### config.mk
export PLATFORM = asap7
export DESIGN_NAME = pla_and_or_scan_flat
export DESIGN_NICKNAME = d
export VERILOG_FILES = /design/src/rtl/pla_and_or_scan_if.sv /design/src/rtl/pla_and_or_scan.sv /design/src/flat_wrapper.sv
export SDC_FILE = /design/constraint.sdc
export NUM_CORES = 1
export LEC_CHECK = 0
export BUFFER_PORTS_ARGS = -buffer_cell BUFx4_ASAP7_75t_R
export CAP_MARGIN = 25
export CORE_MARGIN = 1
export CORE_UTILIZATION = 54
export CORNER = BC
export DETAILED_ROUTE_END_ITERATION = 6
export PLACE_DENSITY = 0.89
export SYNTH_ARGS = -nofsm -noshare
export SYNTH_HDL_FRONTEND = slang
export SYNTH_SLANG_ARGS = --single-unit
### constraint.sdc
# times in ps, capacitances in fF
create_clock -name clk -period 670 [get_ports clk]
set_input_delay 67 -clock clk [delete_from_list [all_inputs] [get_ports clk]]
set_output_delay 67 -clock clk [all_outputs]
set_load 0.5 [all_outputs]
### src/rtl/pla_and_or_scan_if.sv
// pla_and_or_scan_if: operand/result handshake bundle for pla_and_or_scan
interface pla_and_or_scan_if #(parameter int WIDTH = 65) ();
  localparam int CNT_W = $clog2(WIDTH + 1);
  localparam int IDX_W = WIDTH > 1 ? $clog2(WIDTH) : 1;
  logic             in_valid;
  logic             in_ready;
  logic [WIDTH-1:0] a;
  logic [WIDTH-1:0] b;
  logic             mode;
  logic             out_valid;
  logic             out_ready;
  logic             z0;
  logic [CNT_W-1:0] match_cnt;
  logic             first_found;
  logic [IDX_W-1:0] first_idx;
  modport master (
    output in_valid, a, b, mode, out_ready,
    input  in_ready, out_valid, z0, match_cnt, first_found, first_idx
  );
  modport slave (
    input  in_valid, a, b, mode, out_ready,
    output in_ready, out_valid, z0, match_cnt, first_found, first_idx
  );
endinterface

### src/rtl/pla_and_or_scan.sv
// pla_and_or_scan: chunked sequential AND-OR scan with match count and lowest match index
module pla_and_or_scan #(
  parameter int WIDTH = 65,
  parameter int CHUNK = 16
) (
  input logic               clk,
  input logic               rst,
  pla_and_or_scan_if.slave  bus
);
  localparam int NCH   = (WIDTH + CHUNK - 1) / CHUNK;
  localparam int CNT_W = $clog2(WIDTH + 1);
  localparam int IDX_W = WIDTH > 1 ? $clog2(WIDTH) : 1;
  localparam int KW    = NCH > 1 ? $clog2(NCH) : 1;
  localparam int PW    = NCH * CHUNK;
  typedef enum logic [1:0] {IDLE, SCAN, DONE} state_t;
  state_t           r_state, w_next;
  logic [PW-1:0]    r_a, r_b;
  logic             r_mode;
  logic [KW-1:0]    r_k;
  logic             r_z0, r_ff;
  logic [CNT_W-1:0] r_cnt, w_pop;
  logic [IDX_W-1:0] r_idx, w_low, w_base;
  logic [PW-1:0]    w_sa, w_sb;
  logic [CHUNK-1:0] w_and;
  logic             w_any, w_last;
  // operands are zero-padded to whole chunks, which masks bits >= WIDTH
  assign w_sa   = r_a >> (32'(r_k) * CHUNK);
  assign w_sb   = r_b >> (32'(r_k) * CHUNK);
  assign w_and  = w_sa[CHUNK-1:0] & w_sb[CHUNK-1:0];
  assign w_any  = |w_and;
  assign w_last = r_k == KW'(NCH - 1);
  assign w_base = IDX_W'(32'(r_k) * CHUNK);
  always_comb begin
    w_pop = '0;
    w_low = '0;
    for (int i = CHUNK - 1; i >= 0; i--) begin
      w_pop = w_pop + CNT_W'(w_and[i]);
      w_low = w_and[i] ? IDX_W'(i) : w_low;
    end
  end
  always_comb begin
    w_next = r_state;
    w_next = r_state == IDLE ? (bus.in_valid ? SCAN : IDLE)
           : r_state == SCAN ? ((w_last || (!r_mode && w_any)) ? DONE : SCAN)
           : (bus.out_ready ? IDLE : DONE);
  end
  always_ff @(posedge clk) begin
    if (rst) begin
      r_state <= IDLE;
      r_a     <= '0;
      r_b     <= '0;
      r_mode  <= 1'b0;
      r_k     <= '0;
      r_z0    <= 1'b0;
      r_ff    <= 1'b0;
      r_cnt   <= '0;
      r_idx   <= '0;
    end else begin
      r_state <= w_next;
      if (r_state == IDLE && bus.in_valid) begin
        r_a    <= PW'(bus.a);
        r_b    <= PW'(bus.b);
        r_mode <= bus.mode;
        r_k    <= '0;
        r_z0   <= 1'b0;
        r_ff   <= 1'b0;
        r_cnt  <= '0;
        r_idx  <= '0;
      end else if (r_state == SCAN) begin
        r_cnt <= r_cnt + w_pop;
        r_k   <= r_k + KW'(1);
        if (!r_ff && w_any) begin
          r_ff  <= 1'b1;
          r_z0  <= 1'b1;
          r_idx <= w_base + w_low;
        end
      end
    end
  end
  assign bus.in_ready    = r_state == IDLE;
  assign bus.out_valid   = r_state == DONE;
  assign bus.z0          = r_z0;
  assign bus.match_cnt   = r_cnt;
  assign bus.first_found = r_ff;
  assign bus.first_idx   = r_idx;
endmodule

### src/flat_wrapper.sv
// flat-port wrapper written by rule: the top's interface ports become plain ports
module pla_and_or_scan_flat 
#(
  parameter int WIDTH = 65,
  parameter int CHUNK = 16
)
  (clk, rst, bus_in_valid, bus_a, bus_b, bus_mode, bus_out_ready, bus_in_ready, bus_out_valid, bus_z0, bus_match_cnt, bus_first_found, bus_first_idx);
  pla_and_or_scan_if #(.WIDTH(WIDTH)) bus_i ();
  input logic clk;
  input logic rst;
  input wire logic [$bits(bus_i.in_valid)-1:0] bus_in_valid;
  input wire logic [$bits(bus_i.a)-1:0] bus_a;
  input wire logic [$bits(bus_i.b)-1:0] bus_b;
  input wire logic [$bits(bus_i.mode)-1:0] bus_mode;
  input wire logic [$bits(bus_i.out_ready)-1:0] bus_out_ready;
  output wire logic [$bits(bus_i.in_ready)-1:0] bus_in_ready;
  output wire logic [$bits(bus_i.out_valid)-1:0] bus_out_valid;
  output wire logic [$bits(bus_i.z0)-1:0] bus_z0;
  output wire logic [$bits(bus_i.match_cnt)-1:0] bus_match_cnt;
  output wire logic [$bits(bus_i.first_found)-1:0] bus_first_found;
  output wire logic [$bits(bus_i.first_idx)-1:0] bus_first_idx;
  assign bus_i.in_valid = bus_in_valid;
  assign bus_i.a = bus_a;
  assign bus_i.b = bus_b;
  assign bus_i.mode = bus_mode;
  assign bus_i.out_ready = bus_out_ready;
  assign bus_in_ready = bus_i.in_ready;
  assign bus_out_valid = bus_i.out_valid;
  assign bus_z0 = bus_i.z0;
  assign bus_match_cnt = bus_i.match_cnt;
  assign bus_first_found = bus_i.first_found;
  assign bus_first_idx = bus_i.first_idx;
  pla_and_or_scan #(.WIDTH(WIDTH), .CHUNK(CHUNK)) u_core (.clk(clk), .rst(rst), .bus(bus_i));
endmodule
# ---- Word level (Yosys, flattened, before mapping)
# Index checks and enable logic that the tools add are counted.
dict set report word_totals {
  regBits 151
  in_bits 135
  out_inout_bits 18
  elab_cells 63
}
dict set report classes {
  n_addsub 18
  eq_ne 3
  n_shift 2
  muxes 21
  bitwise_logic 1
  reduce_logical 10
}
# operator n
set ops {}
lappend ops {{$shr A65 B7 Y16} 2}
lappend ops {{$mux W7} 15}
lappend ops {{$add A7 B1 Y7} 14}
lappend ops {{$and A16 B16 Y16} 1}
lappend ops {{$reduce_or A16 Y1} 1}
lappend ops {{$add A7 B7 Y7} 2}
lappend ops {{$mux W2} 4}
lappend ops {{$mux W4} 1}
lappend ops {{$add A3 B1 Y3 const B} 1}
lappend ops {{$eq A3 B3 Y1 const B} 1}
lappend ops {{$logic_and A1 B1 Y1} 3}
lappend ops {{$add A1 B1 Y2} 1}
lappend ops {{$eq A2 B1 Y1 const B} 1}
lappend ops {{$eq A2 B2 Y1 const B} 1}
lappend ops {{$logic_not A1 Y1} 2}
lappend ops {{$logic_not A2 Y1} 1}
lappend ops {{$reduce_and A2 Y1} 1}
lappend ops {{$reduce_or A2 Y1} 1}
lappend ops {{$logic_or A1 B1 Y1} 1}
lappend ops {{$mux W1} 1}

# ---- Depth between registers and ports, before layout
dict set report depth {
  depth_word 19
  ltp_mapped 21
  mapped_depth_nobuf 19
}

# ---- Worst setup path before layout
# No wires, ideal clock.
dict set report synth_path {
  path_type {register to register}
  start {reg u_core.r_k[1]}
  end {reg u_core.r_cnt[6], in the netlist u_core.bus.match_cnt[6]}
  setup_ps 15.4
  arrival_time_ps 503.1
  required_ps 654.6
  slack_ps 151.5
  path_stages_with_launch 21
  n_path_buf 2
  synth_period_minus_slack_ps 518.5
  cell_sequence {DFFHQNx1 -> BUFx6f -> BUFx6f -> OR3x1 -> OA211x2 -> AO21x1 -> OA21x2 -> INVx1 -> FAx1 -> FAx1 -> INVx1 -> FAx1 -> FAx1 -> OR2x2 -> INVx1 -> FAx1 -> MAJx2 -> MAJx2 -> OA211x2 -> OR3x1 -> NAND2x1}
}
dict set report synth_via {
  elab_chain_cells 18
  elab_cells_between_ends 19
  classes_between {add/sub: 16; shift: 2; bitwise: 1}
}
# element line
set synth_lines {}
lappend synth_lines {{start: declaration} pla_and_or_scan.sv:19} ;# logic [KW-1:0] r_k;
lappend synth_lines {{start signal: assignment} pla_and_or_scan.sv:71} ;# r_k <= r_k + KW'(1);
lappend synth_lines {{$shr A65 B7 Y16, on equally long branches} {pla_and_or_scan.sv:27, pla_and_or_scan.sv:28}}
lappend synth_lines {{$and A16 B16 Y16 *} pla_and_or_scan.sv:29} ;# assign w_and = w_sa[CHUNK-1:0] & w_sb[CHUNK-1:0];
lappend synth_lines {{$add A1 B1 Y2} pla_and_or_scan.sv:37} ;# w_pop = w_pop + CNT_W'(w_and[i]);
lappend synth_lines {{$add A7 B1 Y7 (13 in a row)} pla_and_or_scan.sv:37}
lappend synth_lines {{$add A7 B1 Y7 *} pla_and_or_scan.sv:37}
lappend synth_lines {{$add A7 B7 Y7 *} pla_and_or_scan.sv:70} ;# r_cnt <= r_cnt + w_pop;
lappend synth_lines {{end signal: assignment} pla_and_or_scan.sv:70}
lappend synth_lines {{end: declaration} pla_and_or_scan.sv:21} ;# logic [CNT_W-1:0] r_cnt, w_pop;
# Every way passes the cells marked *; elsewhere a longest branch is shown, timed or not.
# A chain may end at the register's enable or synchronous reset.

# ---- Worst setup path in the final report
# Ends and elaborated chain as after synthesis.

==> results.json <==
{
  "endpoint": "u_core.bus.match_cnt[6]$_SDFFE_PP0P_",
  "synthFlopType": "DFFHQNx1",
  "dr.pass1.iters": 4,
  "viasPerCell": 7.50,
  "n_fill_cell": 876,
  "crit_fanout": 28,
  "clock_skew_ps": 8.36,
  "max_freq_mhz": 1740,
  "r2r_cells": 18,
  "critPathKind": "reg -> reg",
  "rsz0062_at_grt": "no",
  "drt_iter0_drc": 302,
  "nets": 1025,
  "routed_wirelength_microns": 2200,
  "relSlewSlack_pct": 32.5,
  "vias": 7444,
  "drc": 0,
  "max_slew.worst_pin.slew_ps": 216,
  "n_antenna_cell": 0,
  "crit_required_ps": 723,
  "drv_slew": 0,
  "finalSetupViolCount": 0,
  "maxCapViolations": 0,
  "grt_max_degree": 78,
  "synth_area_leaders": "DFFHQNx1 43%, OA211x2 16%, NAND2x1 13%",
  "yosysWarnings": 1,
  "synthCells": 761,
  "async_flop_share_pct": 0,
  "crit_chain": "BUFx6f, OR3x1, OAI21x1, AO22x1, XNOR2x2, FAx1, FAx1, INVx1, FAx1, FAx1, OR2x2, INVx1, FAx1, MAJx2, MAJx2, OA211x2, OR3x1, NAND2x1",
  "numPlacedInstances": 960,
  "wl_m3_microns": 1010,
  "cts.sinks": 151,
  "startpoint_type": "flop",
  "r2r_slack_ps": 94,
  "hpwl_microns": 1630,
  "regArea_sq_um": 44.0,
  "yosys.area.top_type_share_pct": 42.6,
  "cp-startpoint": "u_core.r_k[1]$_SDFFE_PP0P_",
  "portBuffers": 152,
  "die_area_sq_um": 251,
  "clk_latency_ps": 66,
  "clk_pin_slew_ps": 13,
  "critPathTopFamily": "adder cells",
  "status": "completed",
  "power_density_nw_per_um2": 8970,
  "syn_to_final_growth_pct": 21.1,
  "wl_m2_microns": 822,
  "grt_pass1_vias": 6824,
  "grt_pass1_wl_microns": 3370,
  "clockBufferDepth": 2,
  "wl_m4_microns": 251,
  "tns_ps": 0,
  "slowest_stage": "DFFHQNx1",
  "cts_root_buf": "BUFx4",
  "chipHeight_microns": 15.8,
  "leakagePower_nw": 83.7,
  "gp_congestion": 0.574,
  "numCtsBuffers": 17,
  "grt.overflow.total": 0,
  "finalHoldViolCount": 0,
  "die_x_microns": 15.8,
  "cpPeakStageDelay_ps": 61,
  "crit_buf_inv": 3,
  "cts_tree": "built",
  "worstSetupPathDepth": 18,
  "core.rowCount": 50,
  "synth_nets": 907,
  "crit_top_cell": "FAx1",
  "postCtsHoldBufs": 0,
  "ir_drop_uv": 2890,
  "cp.arrival_ps": 629,
  "crit_path_end_kind": "flop",
  "drt.antenna.violating_nets": 0,
  "io_pins": 153,
  "min_period_ps": 576,
  "synth-seq-cells": 151,
  "cts_resized": 0,
  "post_drt_wl_per_cell_microns": 2.21,
  "ys_top_cells_by_count": "152 x NAND2x1, 151 x DFFHQNx1, 144 x OA211x2, 60 x OR3x1, 51 x BUFx2",
  "min_path_type": "in -> reg",
  "layout.cells.non_filler": 992,
  "h-tree-depth": 4,
  "syn_area_sq_um": 103,
  "drive_gt1_share_pct": 45.6,
  "yosysUniqueCellTypes": 36,
  "synth.avg_cell_area_sq_um": 0.136,
  "initial_core_util_pct": 55.6,
  "yosysTopAreaCell": "DFFHQNx1",
  "ys_seq_area_share_pct": 42.6,
  "grt_usage_pct": 10.7,
  "post-cts-setup-buffers": 0,
  "multi_input_area_sq_um": 52.9,
  "r2r_end": "u_core.bus.match_cnt[6]$_SDFFE_PP0P_",
  "r2r-start": "u_core.r_k[1]$_SDFFE_PP0P_",
  "synth.most_common_cell": "NAND2x1",
  "fin_crit_sh_pct": 86.0,
  "core_area_sq_um": 186
}
==> power by group <==
group	internal, mW	total, mW	switching [mW]	leakage (nW)
logic	0.152	0.280	0.128	53.4
registers	0.416	0.455	0.0381	24.4
clock network	0.233	0.388	0.155	5.89
total	0.801	1.12	0.321	83.7
==> registers in the layout, summed over array words and instances (netlist names) <==
signal / flops
u_core.r_state: 2
u_core.bus.first_idx: 7
u_core.r_mode: 1
u_core.bus.match_cnt: 7
u_core.r_b: 65
u_core.r_a: 65
u_core.r_k: 3
u_core.bus.z0: 1
==> cells by family (layout without fill, tap and decap cells) <==
family / after synthesis / count (layout) / share of synthesized area, %
compound gates: 211 / 211 / 23.1
xor+xnor: 14 / 14 / 2.19
fa+ha+maj: 16 / 16 / 2.81
buf+inv: 100 / 231 / 6.26
flops: 151 / 151 / 42.6
simple gates: 269 / 269 / 23.0
==> how the worst min path moves through the flow <==
stage                                    startpoint                              endpoint  depth (start not counted)
6_report                                        rst          u_core.r_state[0]$_SDFF_PP0_                          2
2_1_floorplan  u_core.bus.match_cnt[5]$_SDFFE_PP0P_  u_core.bus.match_cnt[5]$_SDFFE_PP0P_                          2
3_5_place_dp   u_core.bus.match_cnt[5]$_SDFFE_PP0P_  u_core.bus.match_cnt[5]$_SDFFE_PP0P_                          2
5_1_grt                                         rst          u_core.r_state[0]$_SDFF_PP0_                          2
3_3_place_gp   u_core.bus.match_cnt[5]$_SDFFE_PP0P_  u_core.bus.match_cnt[5]$_SDFFE_PP0P_                          2
4_1_cts                                         rst          u_core.r_state[0]$_SDFF_PP0_                          2
==> through the flow <==
step / util, % / hold slack, ps / setup WS [ps] / total power, mW / cell area [sq um]
2_1_floorplan: - / 48.4 / 151 / 0.686 / 103
3_3_place_gp: 63.4 / 50.4 / 106 / 0.737 / 118
3_5_place_dp: 63.4 / 51.1 / 95.3 / 0.739 / 118
4_1_cts: 67.3 / 17.1 / 98.4 / 1.12 / 125
5_1_grt: 67.3 / 16.6 / 76.3 / 1.15 / 125
6_report: 67.3 / 19.3 / 94.1 / 1.12 / 125
==> routing by layer <==
layer	up-vias	track usage, %	part of all wire (%)
M1	2862	-	-
M2	3990	24.8	37
M3	492	19.7	46
M4	100	4.18	11
M5	0	3.97	4.9
M6	0	0	0
M7	-	0	0
==> worst reg2reg max path, delay by kind of cell (launching register included) <==
kind / cells / stage delay, ps
simple gates: 4 / 86
xor+xnor: 1 / 32
fa+ha+maj: 7 / 263
flops: 1 / 61
compound gates: 3 / 69
buf+inv: 3 / 56
==> final cells by class <==
cell class / count / share of cell area, %
Multi-Input combinational cell: 510 / 42.2
Sequential cell: 151 / 35.2
Timing Repair Buffer: 158 / 13.0
Clock buffer: 23 / 4.14
Tap cell: 100 / 2.33
Clock inverter: 9 / 1.67
Inverter: 41 / 1.49
==> layout by cell type (no fill, tap or decap), types with 3 or more instances in the layout <==
cell | synthesis | routed
NOR2x1 | 8 | 8
FAx1 | 11 | 11
BUFx4 | 0 | 153
INVx5 | 0 | 3
MAJx2 | 5 | 5
CKINVDCx5p33 | 0 | 3
NAND2x1 | 152 | 151
OA211x2 | 144 | 144
BUFx3 | 4 | 3
OA21x2 | 13 | 13
BUFx10 | 0 | 16
OR3x1 | 60 | 60
BUFx6f | 3 | 3
OAI21x1 | 11 | 11
AND2x2 | 17 | 17
DFFHQNx1 | 151 | 151
AO21x1 | 29 | 29
AOI21x1 | 4 | 4
BUFx12 | 0 | 4
XNOR2x2 | 8 | 8
AND3x1 | 11 | 11
XOR2x2 | 5 | 5
INVx1 | 39 | 38
OR2x2 | 15 | 15
No activity file was read; power rests on OpenSTA's default activity.
